This run uses the ASAP7 PDK with modified .lib files. The gates' delay, capacitance and power values were changed, so the results differ from those of the original ASAP7. The other PDK files (.lef, .gds, wire RC) are unchanged.

[src/rtl/cpu_pkg.sv]
// Shared definitions for the CPU front end: PC control codes, instruction field layout,
// opcode/ALU constants used by the controller, and the fetch FSM state type.
package cpu_pkg;

  localparam logic [1:0] PC_HOLD = 2'b00;
  localparam logic [1:0] PC_INC  = 2'b01;
  localparam logic [1:0] PC_LOAD = 2'b10;
  localparam logic [1:0] PC_CLR  = 2'b11;

  localparam int unsigned OPCODE_LSB = 12;
  localparam int unsigned OPCODE_W   = 4;
  localparam int unsigned RD_LSB     = 10;
  localparam int unsigned RD_W       = 2;
  localparam int unsigned RS_LSB     = 8;
  localparam int unsigned RS_W       = 2;
  localparam int unsigned OFFSET_LSB = 0;
  localparam int unsigned OFFSET_W   = 8;

  localparam logic [3:0] OP_NOP  = 4'h0;
  localparam logic [3:0] OP_LDI  = 4'h1;
  localparam logic [3:0] OP_ALU  = 4'h2;
  localparam logic [3:0] OP_LD   = 4'h3;
  localparam logic [3:0] OP_ST   = 4'h4;
  localparam logic [3:0] OP_BEQ  = 4'h5;
  localparam logic [3:0] OP_BNE  = 4'h6;
  localparam logic [3:0] OP_JMP  = 4'h7;
  localparam logic [3:0] OP_HALT = 4'hF;

  // ALU function select, carried in the low bits of the offset field for OP_ALU.
  localparam logic [2:0] ALU_ADD = 3'd0;
  localparam logic [2:0] ALU_SUB = 3'd1;
  localparam logic [2:0] ALU_AND = 3'd2;
  localparam logic [2:0] ALU_OR  = 3'd3;
  localparam logic [2:0] ALU_XOR = 3'd4;
  localparam logic [2:0] ALU_SHL = 3'd5;
  localparam logic [2:0] ALU_SHR = 3'd6;
  localparam logic [2:0] ALU_MOV = 3'd7;

  typedef enum logic [1:0] {
    StIdle    = 2'd0,
    StWaitAck = 2'd1,
    StLoaded  = 2'd2
  } fetch_state_e;

endpackage

[src/rtl/pc_reg.sv]
// Program counter: applies the controller's pc_ctrl code on each en_pc_pulse.
module pc_reg
  import cpu_pkg::*;
#(
  parameter int unsigned ADDR_W = 8
) (
  input  logic              clk,
  input  logic              rst,
  input  logic              en_pc_pulse,
  input  logic [1:0]        pc_ctrl,
  input  logic [ADDR_W-1:0] load_val,
  output logic [ADDR_W-1:0] pc
);

  logic [ADDR_W-1:0] pc_d;

  // Increment wraps naturally at 2^ADDR_W.
  always_comb begin
    pc_d = pc;
    if (en_pc_pulse) begin
      unique case (pc_ctrl)
        PC_HOLD: pc_d = pc;
        PC_INC:  pc_d = pc + ADDR_W'(1);
        PC_LOAD: pc_d = load_val;
        PC_CLR:  pc_d = '0;
        default: pc_d = pc;
      endcase
    end
  end

  always_ff @(posedge clk or posedge rst) begin
    if (rst) begin
      pc <= '0;
    end else begin
      pc <= pc_d;
    end
  end

endmodule

[src/rtl/instr_fetch_unit.sv]
// Fetch stage: owns PC and IR, fetches words over a req/ack handshake and presents
// the decoded instruction fields to the controller.
module instr_fetch_unit
  import cpu_pkg::*;
#(
  parameter int unsigned ADDR_W  = 8,
  parameter int unsigned INSTR_W = 16
) (
  input  logic               clk,
  input  logic               rst,
  input  logic               en_fetch_pulse,
  input  logic               en_pc_pulse,
  input  logic [1:0]         pc_ctrl,
  output logic               mem_req,
  output logic [ADDR_W-1:0]  mem_addr,
  input  logic               mem_ack,
  input  logic [INSTR_W-1:0] mem_rdata,
  output logic               ir_valid,
  output logic [3:0]         opcode,
  output logic [1:0]         rd,
  output logic [1:0]         rs,
  output logic [7:0]         offset,
  output logic [ADDR_W-1:0]  pc_out,
  output logic               fetch_err
);

  fetch_state_e       state_q, state_d;
  logic [INSTR_W-1:0] ir_q, ir_d;
  logic [ADDR_W-1:0]  addr_q, addr_d;
  logic               err_q, err_d;
  logic [ADDR_W-1:0]  pc;
  logic [ADDR_W-1:0]  jump_target;
  logic               busy;

  assign busy        = (state_q == StWaitAck);
  assign jump_target = ADDR_W'(ir_q[OFFSET_LSB +: OFFSET_W]);

  pc_reg #(
    .ADDR_W(ADDR_W)
  ) u_pc_reg (
    .clk         (clk),
    .rst         (rst),
    .en_pc_pulse (en_pc_pulse),
    .pc_ctrl     (pc_ctrl),
    .load_val    (jump_target),
    .pc          (pc)
  );

  always_ff @(posedge clk or posedge rst) begin
    if (rst) begin
      state_q <= StIdle;
    end else begin
      state_q <= state_d;
    end
  end

  // LOADED behaves like IDLE for a new fetch so back-to-back fetches lose no cycle.
  always_comb begin
    state_d = state_q;
    unique case (state_q)
      StIdle, StLoaded: state_d = en_fetch_pulse ? StWaitAck : StIdle;
      StWaitAck:        state_d = mem_ack ? StLoaded : StWaitAck;
      default:          state_d = StIdle;
    endcase
  end

  always_comb begin
    mem_req  = (state_q == StWaitAck);
    ir_valid = (state_q == StLoaded);
  end

  // Address captures the PC before any same-cycle PC update.
  always_comb begin
    ir_d   = ir_q;
    addr_d = addr_q;
    err_d  = err_q;
    if (busy) begin
      if (mem_ack) ir_d = mem_rdata;
      if (en_fetch_pulse) err_d = 1'b1;
    end else if (en_fetch_pulse) begin
      addr_d = pc;
    end
  end

  always_ff @(posedge clk or posedge rst) begin
    if (rst) begin
      ir_q   <= '0;
      addr_q <= '0;
      err_q  <= 1'b0;
    end else begin
      ir_q   <= ir_d;
      addr_q <= addr_d;
      err_q  <= err_d;
    end
  end

  assign mem_addr  = addr_q;
  assign pc_out    = pc;
  assign fetch_err = err_q;
  assign opcode    = ir_q[OPCODE_LSB +: OPCODE_W];
  assign rd        = ir_q[RD_LSB +: RD_W];
  assign rs        = ir_q[RS_LSB +: RS_W];
  assign offset    = ir_q[OFFSET_LSB +: OFFSET_W];

endmodule

[config.mk]
export PLATFORM = asap7
export DESIGN_NAME = instr_fetch_unit
export DESIGN_NICKNAME = d
export VERILOG_FILES = /design/src/rtl/cpu_pkg.sv /design/src/rtl/pc_reg.sv /design/src/rtl/instr_fetch_unit.sv
export SDC_FILE = /design/constraint.sdc
export NUM_CORES = 1
export LEC_CHECK = 0
export CORE_UTILIZATION = 55
export CORNER = WC
export DETAILED_ROUTE_END_ITERATION = 8
export DONT_BUFFER_PORTS = 1
export GPL_ROUTABILITY_DRIVEN = 1
export PLACE_DENSITY_LB_ADDON = 0.05
export SLEW_MARGIN = 20
export SYNTH_ARGS = -nofsm -noshare
export SYNTH_HDL_FRONTEND = slang
export SYNTH_HIERARCHICAL = 1
export SYNTH_MINIMUM_KEEP_SIZE = 0
export SYNTH_SLANG_ARGS = --single-unit
export WC_NLDM_LIB_FILES = /design/modified/asap7sc7p5t_AO_RVT_SS_nldm_211120.lib /design/modified/asap7sc7p5t_INVBUF_RVT_SS_nldm_220122.lib /design/modified/asap7sc7p5t_OA_RVT_SS_nldm_211120.lib /design/modified/asap7sc7p5t_SIMPLE_RVT_SS_nldm_211120.lib /design/modified/asap7sc7p5t_SEQ_RVT_SS_nldm_220123.lib
[constraint.sdc]
# times in ps, capacitances in fF
create_clock -name clk -period 570 [get_ports clk]
set_clock_uncertainty 15 [all_clocks]
set_input_delay 114 -clock clk [delete_from_list [all_inputs] [get_ports clk]]
set_output_delay 114 -clock clk [all_outputs]
set_load 2 [all_outputs]
[asap7_excerpts/config.mk]
# Some lines of asap7/config.mk
# A value set with ?= is a default, which the design's own settings replace.
export DONT_USE_CELLS          = *x1p*_ASAP7* *xp*_ASAP7*
export DONT_USE_CELLS          += SDF* ICG*
export IO_PLACER_H             ?= M4
export IO_PLACER_V             ?= M5
export PLACE_DENSITY ?= 0.60
export MIN_ROUTING_LAYER       ?= M2
export MIN_CLK_ROUTING_LAYER   ?= M4
export MAX_ROUTING_LAYER       ?= M7
[asap7_excerpts/tech.lef]
# Some lines of asap7/lef/asap7_tech_1x_201209.lef
LAYER M2
  TYPE ROUTING ;
  DIRECTION HORIZONTAL ;
  WIDTH 0.018 ;
  PITCH 0.045 0.036 ;
END M2
LAYER M3
  TYPE ROUTING ;
  DIRECTION VERTICAL ;
  PITCH 0.036 ;
  WIDTH 0.018 ;
END M3
LAYER M4
  TYPE ROUTING ;
  DIRECTION HORIZONTAL ;
  PITCH 0.048 ;
  WIDTH 0.024 ;
END M4
LAYER M5
  TYPE ROUTING ;
  DIRECTION VERTICAL ;
  PITCH 0.048 ;
  WIDTH 0.024 ;
END M5
LAYER M6
  TYPE ROUTING ;
  DIRECTION HORIZONTAL ;
  PITCH 0.064 ;
  WIDTH 0.032 ;
END M6
LAYER M7
  TYPE ROUTING ;
  DIRECTION VERTICAL ;
  PITCH 0.064 ;
  WIDTH 0.032 ;
  TYPE ROUTING ;
  DIRECTION VERTICAL ;
END M7
# Some lines of asap7/lef/asap7sc7p5t_28_R_1x_220121a.lef
SITE asap7sc7p5t
  CLASS CORE ;
  SIZE 0.054 BY 0.270 ;
END asap7sc7p5t
[asap7_excerpts/setRC.tcl]
# Some lines of asap7/setRC.tcl
# kohm/um and fF/um, for estimates until the routed wires are extracted.
set_layer_rc -layer M2 -resistance 4.62311E-02 -capacitance 1.84542E-01
set_layer_rc -layer M3 -resistance 3.63251E-02 -capacitance 1.53955E-01
set_layer_rc -layer M4 -resistance 2.03083E-02 -capacitance 1.89434E-01
set_layer_rc -layer M5 -resistance 1.93005E-02 -capacitance 1.71593E-01
set_layer_rc -layer M6 -resistance 1.18619E-02 -capacitance 1.76146E-01
set_layer_rc -layer M7 -resistance 1.25311E-02 -capacitance 1.47030E-01
set_wire_rc -signal -resistance 3.23151E-02 -capacitance 1.73323E-01
set_wire_rc -clock -resistance 5.13971E-02 -capacitance 1.44549E-01
[asap7_excerpts/modified/cells.lib]
/* Modified .lib (not the original ASAP7 values) */
/* Excerpt of the modified library that the flow read. Cells: for some kinds of gate, the type with
   the most total area after synthesis (run 1). Some cells of the worst setup path after layout (run
   1) are included. Delay tables are given for some arcs of that path, cut to the rows and columns
   near its slews and loads. Further tables are examples, with their first few index points only.
   All files have the units and conditions of the first. Other cells, attributes and tables are
   omitted. */
/* /design/modified/asap7sc7p5t_AO_RVT_SS_nldm_211120.lib (modified) */
library (asap7sc7p5t_AO_RVT_SS_nldm_211120) {
  delay_model : table_lookup;
  capacitive_load_unit (1,ff);
  leakage_power_unit : "1pW";
  time_unit : "1ps";
  voltage_unit : "1V";
  input_threshold_pct_fall : 50;
  input_threshold_pct_rise : 50;
  nom_voltage : 0.63;
  output_threshold_pct_fall : 50;
  output_threshold_pct_rise : 50;
  slew_lower_threshold_pct_fall : 10;
  slew_lower_threshold_pct_rise : 10;
  slew_upper_threshold_pct_fall : 90;
  slew_upper_threshold_pct_rise : 90;
  lu_table_template (delay_template_7x7_x1) {
    variable_1 : input_net_transition;
    variable_2 : total_output_net_capacitance;
  }
  cell (AOI21x1_ASAP7_75t_R) {
    area : 0.11664;
    leakage_power () {
      value : 3328.14;
    }
    pin (Y) {
      direction : output;
      function : "(!A1 * !B) + (!A2 * !B)";
      timing () {
        related_pin : "A1";
        timing_sense : negative_unate;
        timing_type : combinational;
        cell_rise (delay_template_7x7_x1) {
          index_1 ("5, 10");
          index_2 ("0.36, 0.72, 1.44");
          values ( \
            "10.4787, 12.6173, 16.7351", \
            "11.5131, 13.6673, 17.8447" \
          );
        }
      }
    }
    pin (A1) {
      direction : input;
      capacitance : 1.37946;
    }
    pin (A2) {
      direction : input;
      capacitance : 1.18637;
    }
    pin (B) {
      direction : input;
      capacitance : 1.42891;
    }
  }
}
/* /design/modified/asap7sc7p5t_INVBUF_RVT_SS_nldm_220122.lib (modified) */
library (asap7sc7p5t_INVBUF_RVT_SS_nldm_211120) {
  lu_table_template (delay_template_7x7_x1) {
    variable_1 : input_net_transition;
    variable_2 : total_output_net_capacitance;
  }
  power_lut_template (power_template_7x7_x1) {
    variable_1 : input_transition_time;
    variable_2 : total_output_net_capacitance;
  }
  cell (BUFx2_ASAP7_75t_R) {
    area : 0.0729;
    pin (Y) {
      direction : output;
      function : "A";
      timing () {
        related_pin : "A";
        timing_sense : positive_unate;
        timing_type : combinational;
        cell_rise (delay_template_7x7_x1) {
          index_1 ("80, 160");
          index_2 ("5.76, 11.52, 23.04");
          values ( \
            "52.8205, 68.7473, 100.103", \
            "65.0987, 81.1214, 112.47" \
          );
        }
      }
    }
    pin (A) {
      direction : input;
      capacitance : 0.531825;
    }
  }
  cell (BUFx6f_ASAP7_75t_R) {
    area : 0.1458;
    leakage_power () {
      value : 10806.2;
    }
    pin (Y) {
      direction : output;
      function : "A";
    }
    pin (A) {
      direction : input;
      capacitance : 1.1752;
    }
  }
  cell (INVx1_ASAP7_75t_R) {
    area : 0.04374;
    leakage_power () {
      value : 1803.25;
    }
    pin (Y) {
      direction : output;
      function : "!A";
      timing () {
        related_pin : "A";
        timing_sense : negative_unate;
        timing_type : combinational;
        cell_rise (delay_template_7x7_x1) {
          index_1 ("5, 10");
          index_2 ("0.72, 1.44");
          values ( \
            "6.85586, 10.0901", \
            "8.0768, 11.3333" \
          );
        }
      }
      internal_power () {
        related_pin : "A";
        rise_power (power_template_7x7_x1) {
          index_1 ("5, 10");
          index_2 ("0.72, 1.44");
          values ( \
            "0.18888, 0.191796", \
            "0.183481, 0.187637" \
          );
        }
      }
    }
    pin (A) {
      direction : input;
      capacitance : 0.601917;
    }
  }
}
/* /design/modified/asap7sc7p5t_OA_RVT_SS_nldm_211120.lib (modified) */
library (asap7sc7p5t_OA_RVT_SS_nldm_211120) {
  lu_table_template (delay_template_7x7_x1) {
    variable_1 : input_net_transition;
    variable_2 : total_output_net_capacitance;
  }
  cell (OA21x2_ASAP7_75t_R) {
    area : 0.10206;
    leakage_power () {
      value : 6039.55;
    }
    pin (Y) {
      direction : output;
      function : "(A1 * B) + (A2 * B)";
      timing () {
        related_pin : "A1";
        timing_sense : positive_unate;
        timing_type : combinational;
        cell_rise (delay_template_7x7_x1) {
          index_1 ("5, 10, 20");
          index_2 ("1.44, 2.88");
          values ( \
            "32.9151, 39.2395", \
            "34.584, 40.9171", \
            "38.347, 44.6499" \
          );
        }
      }
    }
    pin (A1) {
      direction : input;
      capacitance : 0.641256;
    }
    pin (A2) {
      direction : input;
      capacitance : 0.678655;
    }
    pin (B) {
      direction : input;
      capacitance : 0.66451;
    }
  }
}
/* /design/modified/asap7sc7p5t_SIMPLE_RVT_SS_nldm_211120.lib (modified) */
library (asap7sc7p5t_SIMPLE_RVT_SS_nldm_211120) {
  lu_table_template (delay_template_7x7_x1) {
    variable_1 : input_net_transition;
    variable_2 : total_output_net_capacitance;
  }
  power_lut_template (power_template_7x7_x1) {
    variable_1 : input_transition_time;
    variable_2 : total_output_net_capacitance;
  }
  cell (AND2x2_ASAP7_75t_R) {
    area : 0.08748;
    leakage_power () {
      value : 2732.74;
    }
    pin (Y) {
      direction : output;
      function : "(A * B)";
      timing () {
        related_pin : "B";
        timing_sense : positive_unate;
        timing_type : combinational;
        cell_rise (delay_template_7x7_x1) {
          index_1 ("40, 80, 160");
          index_2 ("1.44, 2.88, 5.76");
          values ( \
            "32.4982, 37.1823, 45.4765", \
            "40.1459, 44.9682, 53.4216", \
            "50.66, 55.6772, 63.9872" \
          );
        }
      }
    }
    pin (A) {
      direction : input;
      capacitance : 0.443021;
    }
    pin (B) {
      direction : input;
      capacitance : 0.485484;
    }
  }
  cell (NOR2x1_ASAP7_75t_R) {
    area : 0.08748;
    leakage_power () {
      value : 2515.71;
    }
    pin (Y) {
      direction : output;
      function : "(!A * !B)";
      timing () {
        related_pin : "A";
        timing_sense : negative_unate;
        timing_type : combinational;
        cell_rise (delay_template_7x7_x1) {
          index_1 ("5, 10");
          index_2 ("0.72, 1.44, 2.88");
          values ( \
            "9.34295, 12.4585, 18.6216", \
            "10.4365, 13.5751, 19.7636" \
          );
        }
      }
    }
    pin (A) {
      direction : input;
      capacitance : 0.864989;
    }
    pin (B) {
      direction : input;
      capacitance : 0.879202;
    }
  }
  cell (OR4x1_ASAP7_75t_R) {
    area : 0.10206;
    leakage_power () {
      value : 1931.62;
    }
    pin (Y) {
      direction : output;
      function : "(A) + (B) + (C) + (D)";
      timing () {
        related_pin : "A";
        timing_sense : positive_unate;
        timing_type : combinational;
        cell_rise (delay_template_7x7_x1) {
          index_1 ("5, 10, 20");
          index_2 ("0.72, 1.44, 2.88");
          values ( \
            "14.8866, 18.6549, 25.8743", \
            "16.3337, 20.1028, 27.3615", \
            "19.0641, 22.841, 30.0158" \
          );
        }
      }
      internal_power () {
        related_pin : "D";
        rise_power (power_template_7x7_x1) {
          index_1 ("5, 10, 20");
          index_2 ("0.72, 1.44");
          values ( \
            "0.159124, 0.16465", \
            "0.155552, 0.160952", \
            "0.148749, 0.152482" \
          );
        }
      }
    }
    pin (A) {
      direction : input;
      capacitance : 0.725724;
    }
    pin (B) {
      direction : input;
      capacitance : 0.667943;
    }
    pin (C) {
      direction : input;
      capacitance : 0.662667;
    }
    pin (D) {
      direction : input;
      capacitance : 0.687679;
    }
  }
  cell (TIEHIx1_ASAP7_75t_R) {
    area : 0.04374;
    leakage_power () {
      value : 2.40375;
    }
    pin (H) {
      direction : output;
      function : "1";
    }
  }
  cell (XNOR2x1_ASAP7_75t_R) {
    area : 0.17496;
    leakage_power () {
      value : 4852.5;
    }
    pin (Y) {
      direction : output;
      function : "(A * B) + (!A * !B)";
      timing () {
        related_pin : "A";
        timing_sense : positive_unate;
        timing_type : combinational;
        when : "B";
        cell_rise (delay_template_7x7_x1) {
          index_1 ("5, 10");
          index_2 ("0.72, 1.44");
          values ( \
            "21.6612, 24.2712", \
            "22.7623, 25.3118" \
          );
        }
      }
    }
    pin (A) {
      direction : input;
      capacitance : 1.5742;
    }
    pin (B) {
      direction : input;
      capacitance : 1.58417;
    }
  }
}
/* /design/modified/asap7sc7p5t_SEQ_RVT_SS_nldm_220123.lib (modified) */
library (asap7sc7p5t_SEQ_RVT_SS_nldm_220123) {
  lu_table_template (delay_template_7x7) {
    variable_1 : input_net_transition;
    variable_2 : total_output_net_capacitance;
  }
  power_lut_template (passive_power_template_7x1) {
    variable_1 : input_transition_time;
  }
  cell (DFFASRHQNx1_ASAP7_75t_R) {
    area : 0.37908;
    leakage_power () {
      value : 7728.47;
    }
    pin (QN) {
      direction : output;
      function : "IQN";
      timing () {
        related_pin : "CLK";
        timing_sense : non_unate;
        timing_type : rising_edge;
        cell_rise (delay_template_7x7) {
          index_1 ("40, 80");
          index_2 ("5.76, 11.52");
          values ( \
            "102.84, 133.146", \
            "111.343, 141.642" \
          );
        }
      }
    }
    pin (CLK) {
      direction : input;
      capacitance : 0.572856;
      internal_power () {
        when : "(!D * !RESETN * !SETN * !QN)";
        rise_power (passive_power_template_7x1) {
          index_1 ("5, 10");
          values ( \
            "0.275948, 0.273905" \
          );
        }
      }
    }
    pin (D) {
      direction : input;
      capacitance : 0.696711;
    }
    pin (RESETN) {
      direction : input;
      capacitance : 0.929313;
    }
    pin (SETN) {
      direction : input;
      capacitance : 1.35486;
    }
    ff (IQN,IQNN) {
      clear : "!SETN";
      clocked_on : "CLK";
      next_state : "!D";
      preset : "!RESETN";
    }
  }
}
Results with the modified .lib:
# == After elaboration in Yosys (flattened, before gate mapping) ==
# Index checks and enable logic that the tools add are counted.
# totals
wordCells,24
output_inout_bits,35
ramBits,0
n_memories,0
in_bits,23
latch_bits,0
register_bits,35
romBits,0
# op_classes
div,0
mux,4
magnitude_cmp,0
eq_ne,5
reduce_logical,7
bitwise_logic,2
shift,0
mul,0
n_addsub,1
# op_table
cell,count
8-bit one-hot mux with 3 select lines,1
"8-bit by 1-bit adder with 8-bit output, second input constant",1
2-bit AND reduction,4
"2-bit equality test, second input constant",3
"2-bit by 1-bit equality test with 1-bit output, second input constant",2
2-bit zero test,2
2-bit one-hot mux with 2 select lines,1
2-bit two-way mux,1
1-bit NOT,2
2-bit OR reduction,1
1-bit two-way mux,1

# == Logic depth before layout (Yosys ltp) ==
# Gate-level depths: netlist (run 1).
# depth
depth_word,3
depth_mapped,6
ltp_nobuf,5

# == Modules after synthesis ==
# Netlist (run 1), hierarchy kept.
# modules_own_cells
module,instances,cells_per_inst,seq_area_each_um2,area_each_um2
instr_fetch_unit,1,128,10.235,18.692
pc_reg,1,70,3.033,8.748

# == Worst setup path after synthesis (run 1) ==
# OpenSTA, ideal clock, no wires.
# synth_timing
path_type,flip-flop to output port
from,reg state_q[1]
to,out ir_valid
path_stages_with_launch,4
t_arrival_ps,175.8
required_time_ps,441.0
path_buffers,1
slack_ps,265.2
cell_sequence,DFFASRHQNx1 > INVx2 > BUFx2 > AND2x2
# synth_via
elab_chain_len,1
# synth_rtl
element,line,text
from (decl),instr_fetch_unit.sv:27,"fetch_state_e state_q, state_d;"
from (signal assigned),instr_fetch_unit.sv:51,state_q <= StIdle;
from (signal assigned),instr_fetch_unit.sv:53,state_q <= state_d;
2-bit equality test,instr_fetch_unit.sv:69,ir_valid = (state_q == StLoaded);
to (decl),instr_fetch_unit.sv:18,"output logic ir_valid,"
# No other way between the ends.

# == Worst setup path in the final report (run 1) ==
# layout_timing
from,reg state_q[0]
to,out ir_valid
# The elaborated chain is that of the path after synthesis.

# == Use of the excerpt's cells after synthesis (run 1) ==
# synth_cells_by_type
lib_cell,count,area_um2
DFFASRHQNx1,35,13.268
INVx1,47,2.056
OR4x1,20,2.041
OA21x2,17,1.735
AOI21x1,9,1.050
AND2x2,7,0.612
BUFx6f,3,0.437
BUFx2,5,0.364
NOR2x1,2,0.175
XNOR2x1,1,0.175
TIEHIx1,2,0.087
other types (15),50,5.438
total,198,27.440

# == Worst setup path after layout (run 1), arc by arc ==
# Extracted parasitics: loads include the wires, and delays are computed at the effective capacitance, not at the whole load.
# layout_launch
path_type,flip-flop to output port
launch_clk_at_ps,68.1
# layout_arcs
lib_cell,arc,edges,wire_delay_in_ps,input_slew_ps,fanout,load_cap_fF,cell_delay_ps,out_arrival_ps
DFFASRHQNx1,CLK to QN,rise to rise,0.0,54.7,9,7.57,115.2,183.3
BUFx2,A to Y,rise to rise,0.5,101.1,20,15.49,80.2,264.1
AND2x2,B to Y,rise to rise,2.0,105.7,1,2.25,46.2,312.2
# layout_capture
t_arrival_ps,312.5
required_time_ps,441.0
slack_ps,128.5

Results with the modified .lib:
==> reports/results.txt, run 1 <==
Worst-Margin Slew: 189 ps
Final Cycle Share: 77.4%
CP arrival: 312 ps
DR WL/cell: 1.95 um
area leader, netlist: DFFASRHQNx1
Final Setup Violations: 0
First-pass DRT Iterations: 4
top cells by area, synth: DFFASRHQNx1, INVx1, OR4x1
final WL: 544 um
I/O Pins: 58
number of global-route vias before repair: 1696
Die H: 9.06 um
DRC violations left: 0
pwr dens: 7920 nW/um^2
startpoint types: flop
RSZ-0062 raised after global routing: false
fmax: 2270 MHz
status: completed
dpl ws: 210 ps
Hold Fails Final Rpt: 0
RePlAce Congestion: 0.563
Synth-to-Final Area Change: 8.39%
nets: 251
CTS buffer count: 5
Port Buf Inserts: 0
worst-path maximum fanout: 20
Yosys warnings: 33
Sequential Power Share: 47.9%
critical path class: flop to output pin
largest net degree at the start of global routing: 27
Mean Syn Cell Area: 0.139 sq um
Crit path largest cell delay: 115 ps
post-route ant nets: 0
First DRT Iteration DRCs: 31
Seq/Total Area, Yosys: 48.4%
DR vias/cell: 6.91
most common cell after layout, fill and taps aside: INVx1
Setup WS post-layout: 129 ps
row count: 25
Slew headroom: 40.9%
Initial Utilization: 57.9%
Hold WS: 22.7 ps
setup tns final: 0 ps
maximum VDD drop: 1.36 mV
routed vias: 1927
CTS tree: done
maxcap violations: 0
first-pass GRT wire length: 853 um
die width: 9.06 um
fin crit period: 441 ps
Int Power: 154 uW
Post-CTS Resized: 0
clock share of power: 16.4%
Pleak: 0.466 uW
Mapped Cells: 198
core area: 47.4 sq um
mapped cell area: 27.4 sq um
GRT Util Overall: 8.52%
CP max-delay cell: DFFASRHQNx1
CTS sink cnt: 35
Max Slew Vio Count: 0
ant diodes: 0
max FFs per register: 16
H-tree Lvls: 2
Longest Clk Path Bufs: 2
Die ar.: 82.1 sq um
hold_buf cts: 0
Worst setup EP type: output pin
combinational power share: 35.8%
share of cells above drive strength 1: 20.1%
GR Overflow Total: 0
Clock Pin Slew Worst Setup and Hold Paths: 55 ps
number of synthesized register bits: 35
Distinct cells, synth: 26
Clk Latency, worst-skew pair: 70 ps
Synth top area share: 48.4%
Worst Hold Class: input port to async pin
DP Wirelength: 415 um
most frequent cells in the layout: INVx1, DFFASRHQNx1, TIEHIx1, OR4x1, OA21x2
Net Sw Power: 80.7 uW
WP data required: 441 ps
# Post-CTS Setup Buffers: 0
crit-path cells: BUFx2, AND2x2
root cell of the clock tree: BUFx2
sw frac: 34.3%
[cell usage after synthesis, drive strengths merged]
library cell	instances
AND2	7
AND3	6
AND4	4
AND5	1
AO21	6
AO22	4
AO221	2
AO32	2
AOI21	9
AOI221	1
BUF	12
DFFASRHQN	35
INV	50
NOR2	2
OA21	17
OA211	10
OAI21	4
OR3	3
OR4	20
TIEHI	2
XNOR2	1
[final cells by class]
class / instances / area (sq um)
clock buffer: 5 / 0.365
clock inverter: 3 / 0.219
fill: 274 / 17.6
inverter: 50 / 2.25
multi-input combinational: 99 / 10.5
sequential: 35 / 13.3
tap: 50 / 1.46
tie: 35 / 1.53
timing repair buffer: 2 / 0.146
[metal layers]
metal,global-route usage [%],vias up,share of wire [%],wire length (um)
M1,-,691,-,-
M2,18.3,1032,33,180
M3,16.0,168,46,249
M4,4.81,36,15,82
M5,2.92,0,5.9,32
M6,0,0,0,0
M7,0,-,0,0
[final timing paths]
path                             start             end  slack, ps  cells past startpoint
hold reg to reg            mem_addr[3]     mem_addr[3]         53                      1
setup reg to reg            state_q[0]         ir_q[0]        222                      3
max in group asynchronous          rst     mem_addr[5]        378                      2
min in group clk           en_pc_pulse  u_pc_reg/pc[0]         32                      1
setup / recovery            state_q[0]        ir_valid        129                      2
hold / removal                     rst  u_pc_reg/pc[3]         23                      1
[worst max-delay path, delay by kind of cell (launching register included)]
kind,cells,cell delay [ps]
DFF,1,115
buffers and inverters,1,80
and+or+nand+nor,1,46
[cells by family (layout without fill, tap and decap cells)]
| kind of cell | count (synthesis) | after routing | synth area share (%) |
|---|---|---|---|
| AO/OA/AOI/OAI | 55 | 55 | 22.6 |
| XOR/XNOR | 1 | 1 | 0.638 |
| buffers and inverters | 62 | 60 | 13.0 |
| flip-flops | 35 | 35 | 48.4 |
| other | 2 | 35 | 0.319 |
| AND/OR/NAND/NOR | 43 | 43 | 15.1 |
[through the flow]
| step | utilization, % | instance area (sq um) | cells | power [uW] |
|---|---|---|---|---|
| after detailed placement | 61.5 | 29.2 | 271 | 200 |
| after global placement | 61.5 | 29.2 | 271 | 198 |
| after floorplan | - | 28.9 | 231 | 197 |
| final | 62.8 | 29.7 | 279 | 236 |
| after CTS | 62.8 | 29.7 | 279 | 237 |
| after global routing | 62.8 | 29.7 | 279 | 243 |
[power by group through the flow]
stage               clock (uW)  combinational, uW  sequential, uW
global placement             0               83.5             115
global route              40.7               88.0             114
finish                    38.6               84.3             113
floorplan                    0               84.2             113
CTS                       39.1               84.7             113
detailed placement           0               84.5             115
No activity file was read; power rests on OpenSTA's default activity.
==> inputs of run 2 (changes only) <==
--- a/config.mk
+++ b/config.mk
@@ -5,6 +5,7 @@
 export SDC_FILE = /design/constraint.sdc
 export NUM_CORES = 1
 export LEC_CHECK = 0
+export ABC_AREA = 1
 export CORE_UTILIZATION = 55
 export CORNER = WC
 export DETAILED_ROUTE_END_ITERATION = 8
==> constraint.sdc (replaced) <==
# times in ps, capacitances in fF
create_clock -name clk -period 440 [get_ports clk]
set_clock_uncertainty 15 [all_clocks]
set_input_delay 88 -clock clk [delete_from_list [all_inputs] [get_ports clk]]
set_output_delay 88 -clock clk [all_outputs]
set_load 2 [all_outputs]
Results with the modified .lib:
==> reports/results.txt, run 2 <==
status: completed (unchanged)
core area: 58.4 sq um (was 47.4 sq um)
CP max-delay cell: DFFASRHQNx1 (unchanged)
reg2reg end: u_pc_reg/pc[3] (was ir_q[0])
mapped cell area: 33.4 sq um (was 27.4 sq um)
clock share of power: 16.5% (was 16.4%)
Synth top area share: 39.7% (was 48.4%)
WHS Path Cells: 3
number of synthesized register bits: 35 (unchanged)
Crit path largest cell delay: 103 ps (was 115 ps)
DP Wirelength: 428 um (was 415 um)
GRT Util Overall: 7.33% (was 8.52%)
reg2reg setup slack: 176 ps (was 222 ps)
min-delay src: mem_ack
hold_buf cts: 18 (was 0)
max FFs per register: 16 (unchanged)
first-pass GRT wire length: 898 um (was 853 um)
setup tns final: 0 ps (unchanged)
CTS tree: done (unchanged)
fin crit period: 338 ps
fin cells: 351 (was 279)
row count: 28 (was 25)
GR Overflow Total: 0 (unchanged)
H-tree Lvls: 2 (unchanged)
Clock Pin Slew Worst Setup and Hold Paths: 55 ps (about the same)
Longest Clk Path Bufs: 2 (unchanged)
post-route ant nets: 0 (unchanged)
top cells by area, synth: DFFASRHQNx1, NOR2x1, NOR3x1 (was DFFASRHQNx1, INVx1, OR4x1)
asr flop ratio synth: 100% (unchanged)
WP data required: 337 ps (was 441 ps)
M2 wire length: 188 um (was 180 um)
most frequent cells in the layout: NOR2x1, INVx1, DFFASRHQNx1, TIEHIx1, NOR3x1 (was INVx1, DFFASRHQNx1, TIEHIx1, OR4x1, OA21x2)
ys flop type: DFFASRHQNx1 (unchanged)
Worst setup EP type: output pin (unchanged)
share of cells above drive strength 1: 16.3% (was 20.1%)
number of global-route vias before repair: 1895 (was 1696)
Initial Utilization: 57.3% (was 57.9%)
Final Cycle Share: 76.7%
top layer in use: M5 (unchanged)
Hold WS: 17.8 ps (was 22.7 ps)
maxcap violations: 0 (unchanged)
RePlAce Congestion: 0.521 (was 0.563)
hold path endpoint: ir_q[0]
DR WL M4: 50 um (was 82 um)
root cell of the clock tree: BUFx2 (unchanged)
Post-DP Area: 35.2 sq um (was 29.2 sq um)
routed vias: 1939 (was 1927)
Fill cells: 326 (was 274)
area leader, netlist: DFFASRHQNx1 (unchanged)
maximum VDD drop: 1.76 mV (was 1.36 mV)
CP arrival: 235 ps (was 312 ps)
nets: 317 (was 251)
I/O Pins: 58 (unchanged)
most instantiated cells after synthesis: NOR2x1, INVx1, DFFASRHQNx1 (was INVx1, DFFASRHQNx1, OR4x1)
R2R depth: 5 (was 3)
critical path class: flop to output pin (unchanged)
Max Slew Vio Count: 0 (unchanged)
ant diodes: 0 (unchanged)
largest net degree at the start of global routing: 21 (was 27)
combinational power share: 39.4% (was 35.8%)
Distinct cells, synth: 21 (was 26)
Worst Path Buf+Inv: 0 (was 1)
Pleak: 0.563 uW (was 0.466 uW)
First DRT Iteration DRCs: 33 (was 31)
Mean Syn Cell Area: 0.138 sq um (was 0.139 sq um)
dpl ws: 175 ps (was 210 ps)
crit-path cells: NOR2x2 (was BUFx2, AND2x2)
Worst-Margin Slew: 108 ps (was 189 ps)
count leader, synth: NOR2x1 (was INVx1)
Setup WS post-layout: 102 ps (was 129 ps)
worst-path maximum fanout: 13 (was 20)
Die H: 9.80 um (was 9.06 um)
Post-CTS Resized: 0 (unchanged)
First-pass DRT Iterations: 2 (was 4)
DR vias/cell: 5.52 (was 6.91)
sw frac: 37.8% (was 34.3%)
Net Sw Power: 116 uW (was 80.7 uW)
Sequential Power Share: 44.1% (was 47.9%)
Int Power: 191 uW (was 154 uW)
DR WL/cell: 1.57 um (was 1.95 um)
DR WL M3: 273 um (was 249 um)
Slew headroom: 66.2% (was 40.9%)
Yosys warnings: 33 (unchanged)
Die ar.: 96.0 sq um (was 82.1 sq um)
final instance area: 37.1 sq um (was 29.7 sq um)
Clk Latency, worst-skew pair: 69 ps (was 70 ps)
startpoint types: flop (unchanged)
CTS sink cnt: 35 (unchanged)
Port Buf Inserts: 0 (unchanged)
placed insts: 325 (was 271)
r2r startpoint: u_pc_reg/pc[1] (was state_q[0])
CTS buffer count: 5 (unchanged)
# Post-CTS Setup Buffers: 0 (unchanged)
Mapped Cells: 243 (was 198)
most common cell after layout, fill and taps aside: NOR2x1 (was INVx1)
Seq/Total Area, Yosys: 39.7% (was 48.4%)
cell family with most CP delay: flip-flops (unchanged)
die width: 9.80 um (was 9.06 um)
RSZ-0062 raised after global routing: false (unchanged)
pwr dens: 8310 nW/um^2 (was 7920 nW/um^2)
Final Setup Violations: 0 (unchanged)
fmax: 2960 MHz
Synth-to-Final Area Change: 10.9% (was 8.39%)
Hold Fails Final Rpt: 0 (unchanged)
DRC violations left: 0 (unchanged)
final WL: 551 um (was 544 um)
Worst Hold Class: input port to flop (was input port to async pin)
run 2: changes by cell type in the layout (fill, tap and decap cells not counted), sizes merged, moves of 6 or more:
| cell | delta |
|---|---|
| OA211 | -10 |
| NOR3 | +32 |
| NOR2 | +85 |
| OR4 | -20 |
| BUF | +17 |
| AO21 | -6 |
| INV | +7 |
| OA21 | -16 |
| AND2 | -7 |
run 2: final cells by class:
class,instances,area (sq um),area share [%]
clock inverters,3,0.219,0.590
inverters,57,2.76,7.43
repair buffers,19,1.40,3.77
well taps,56,1.63,4.40
clock buffers,5,0.365,0.983
multi-input cells,141,15.9,42.9
flip-flops and latches,35,13.3,35.8
tie cells,35,1.53,4.13
run 2: kinds of logic after synthesis:
group | count (synthesis) | share of synthesized area (%)
buffers and inverters | 65 | 12.4
flip-flops | 35 | 39.7
other | 2 | 0.262
AO/OA/AOI/OAI | 8 | 2.83
AND/OR/NAND/NOR | 133 | 44.8
run 2: worst max-delay path by stage:
stage | start | endpoint | slack [ps] | depth (start not counted)
after floorplan | pc_ctrl[1] | u_pc_reg/pc[5] | 167 | 8
after global placement | pc_ctrl[0] | u_pc_reg/pc[5] | 177 | 8
after detailed placement | pc_ctrl[0] | u_pc_reg/pc[5] | 175 | 8
after CTS | state_q[0] | mem_req | 100 | 1
after global routing | state_q[0] | mem_req | 93 | 1
final | state_q[0] | mem_req | 102 | 1
run 2: metal layers:
metal	GRT usage (%)	vias to the layer above
M2	14.3	1011
M1	-	780
M6	0	0
M4	2.93	40
M3	15.1	108
M7	0	-
M5	3.45	0
run 2: power groups by stage:
stage                     registers, uW  logic [uW]  clock network (uW)
after floorplan                     137         122                   0
after global placement              139         119                   0
after detailed placement            139         119                   0
after CTS                           136         123                51.6
after global routing                137         128                53.1
final                               136         121                50.9
run 2: stage by stage:
step,util (%),power (uW)
2_1_floorplan,-,259
3_3_place_gp,60.3,258
3_5_place_dp,60.3,258
4_1_cts,63.5,311
5_1_grt,63.5,318
6_report,63.5,308
==> inputs of run 3 (changes only) <==
==> constraint.sdc (replaced) <==
# times in ps, capacitances in fF
create_clock -name clk -period 335 [get_ports clk]
set_clock_uncertainty 15 [all_clocks]
set_input_delay 67 -clock clk [delete_from_list [all_inputs] [get_ports clk]]
set_output_delay 67 -clock clk [all_outputs]
set_load 2 [all_outputs]
Results with the modified .lib:
==> reports/results.txt, run 3 (synthesized netlist as in run 2, its figures left out) <==
status: completed (unchanged)
Synth-to-Final Area Change: 17.2% (was 10.9%)
GRT Util Overall: 7.77% (was 7.33%)
cell family with most CP delay: flip-flops (unchanged)
CTS buffer count: 5 (unchanged)
DP Wirelength: 410 um (was 428 um)
number of global-route vias before repair: 2009 (was 1895)
WP data required: 253 ps (was 337 ps)
ant diodes: 0 (unchanged)
CTS sink cnt: 35 (unchanged)
DR vias/cell: 5.58 (was 5.52)
r2r startpoint: state_q[1] (was u_pc_reg/pc[1])
Clk Latency, worst-skew pair: 68 ps (was 69 ps)
pwr dens: 11300 nW/um^2 (was 8310 nW/um^2)
root cell of the clock tree: BUFx2 (unchanged)
Worst-Margin Slew: 138 ps (was 108 ps)
Pleak: 0.651 uW (was 0.563 uW)
post-route ant nets: 0 (unchanged)
Clock Pin Slew Worst Setup and Hold Paths: 52 ps (was 55 ps)
I/O Pins: 58 (unchanged)
fin util: 67.1% (was 63.5%)
routed vias: 2092 (was 1939)
most common cell after layout, fill and taps aside: NOR2x1 (unchanged)
critical path class: flop to output pin (unchanged)
# Post-CTS Setup Buffers: 0 (unchanged)
maxcap violations: 0 (unchanged)
Worst Hold Class: input port to flop (unchanged)
WHS Path Cells: 3 (unchanged)
Port Buf Inserts: 0 (unchanged)
Worst Setup SP: state_q[0] (unchanged)
power consumption: 443 uW (was 308 uW)
Die H: 9.80 um (unchanged)
worst-path maximum fanout: 13 (unchanged)
Worst Path Buf+Inv: 0 (unchanged)
Slew headroom: 57.0% (was 66.2%)
Crit path largest cell delay: 102 ps (was 103 ps)
final WL: 576 um (was 551 um)
DRC violations left: 0 (unchanged)
most frequent cells in the layout: NOR2x1, INVx1, BUFx2, DFFASRHQNx1, TIEHIx1 (was NOR2x1, INVx1, DFFASRHQNx1, TIEHIx1, NOR3x1)
fin crit period: 315 ps
DR WL/cell: 1.54 um (was 1.57 um)
maximum VDD drop: 3.38 mV (was 1.76 mV)
nets: 342 (was 317)
CP max-delay cell: DFFASRHQNx1 (unchanged)
largest net degree at the start of global routing: 28 (was 21)
core area: 58.4 sq um (unchanged)
RePlAce Congestion: 0.527 (was 0.521)
Final Setup Violations: 0 (unchanged)
Die ar.: 96.0 sq um (unchanged)
fmax: 3170 MHz
Critical Path End: mem_req (unchanged)
Longest Clk Path Bufs: 2 (unchanged)
reg2reg end: ir_q[6] (was u_pc_reg/pc[3])
RSZ-0062 raised after global routing: false (unchanged)
setup tns final: 0 ps (unchanged)
crit-path cells: NOR2x2 (unchanged)
max FFs per register: 16 (unchanged)
WP depth: 1 (unchanged)
startpoint types: flop (unchanged)
Worst setup EP type: output pin (unchanged)
row count: 28 (unchanged)
share of cells above drive strength 1: 22.6% (was 16.3%)
Max Slew Vio Count: 0 (unchanged)
Initial Utilization: 57.3% (unchanged)
Hold WS: 1.49 ps (was 17.8 ps)
reg2reg setup slack: 52 ps (was 176 ps)
H-tree Lvls: 2 (unchanged)
Final Cycle Share: 94.1%
die width: 9.80 um (unchanged)
First DRT Iteration DRCs: 42 (was 33)
first-pass GRT wire length: 955 um (was 898 um)
Hold Fails Final Rpt: 0 (unchanged)
First-pass DRT Iterations: 4 (was 2)
CTS tree: done (unchanged)
GR Overflow Total: 0 (unchanged)
R2R depth: 6 (was 5)
CP arrival: 233 ps (was 235 ps)
==> run 3: cell count changes in the layout (fill, tap and decap cells not counted), sizes merged <==
cell,delta
BUF,+26
INV,-2
==> run 3: timing repair <==
item / in CTS / in global routing
hold buffers: 40 / 3
endpoints found under the hold margin: 27 / 6
resized for setup: 0 / 0
==> run 3: layer usage <==
metal / vias to the layer above / wire length, um / GRT usage [%]
M1: 829 / - / -
M2: 1123 / 205 / 15.9
M3: 100 / 286 / 15.9
M4: 40 / 48 / 3.14
M5: 0 / 36 / 2.97
M6: 0 / 0 / 0
M7: - / 0 / 0
==> run 3: area by class of cell <==
| cell class | count | area (sq um) |
|---|---|---|
| fillers | 328 | 19.2 |
| inverters | 57 | 2.76 |
| tie cells | 35 | 1.53 |
| well taps | 56 | 1.63 |
| clock inverters | 1 | 0.0437 |
| flip-flops and latches | 35 | 13.3 |
| clock buffers | 6 | 0.802 |
| repair buffers | 44 | 3.22 |
| multi-input cells | 141 | 15.9 |
==> run 3: metrics by stage <==
stage | area (sq um) | cells | setup slack, ps
after detailed placement | 35.2 | 325 | 73.3
after floorplan | 34.9 | 276 | 82.9
after global placement | 35.2 | 325 | 75.8
final | 39.2 | 375 | 19.8
after global routing | 39.2 | 375 | 10.6
after CTS | 39.0 | 372 | 19.1
==> run 3: worst min path at each step <==
stage | start | endpoint | slack, ps
after floorplan | rst | u_pc_reg/pc[0] | 54
after global placement | mem_rdata[5] | ir_q[5] | 57
after detailed placement | en_fetch_pulse | fetch_err | 57
after CTS | pc_ctrl[1] | u_pc_reg/pc[3] | 0.2
after global routing | pc_ctrl[1] | u_pc_reg/pc[3] | 0.2
final | pc_ctrl[1] | u_pc_reg/pc[3] | 1
==> run 3: power breakdown <==
group / internal, uW / total (uW) / switching, uW / leakage, uW
clock: 59.7 / 98.3 / 38.6 / 0.0288
sequential: 166 / 179 / 12.1 / 0.177
combinational: 64.1 / 166 / 101 / 0.445
total: 290 / 443 / 152 / 0.651
==> run 3: worst reg2reg max path: stages, from the launching register on <==
cell         delay (ps)
DFFASRHQNx1          92
INVx3                18
NOR2x2               40
INVx6                35
NOR3x1               22
BUFx2                29
NOR2x2                9
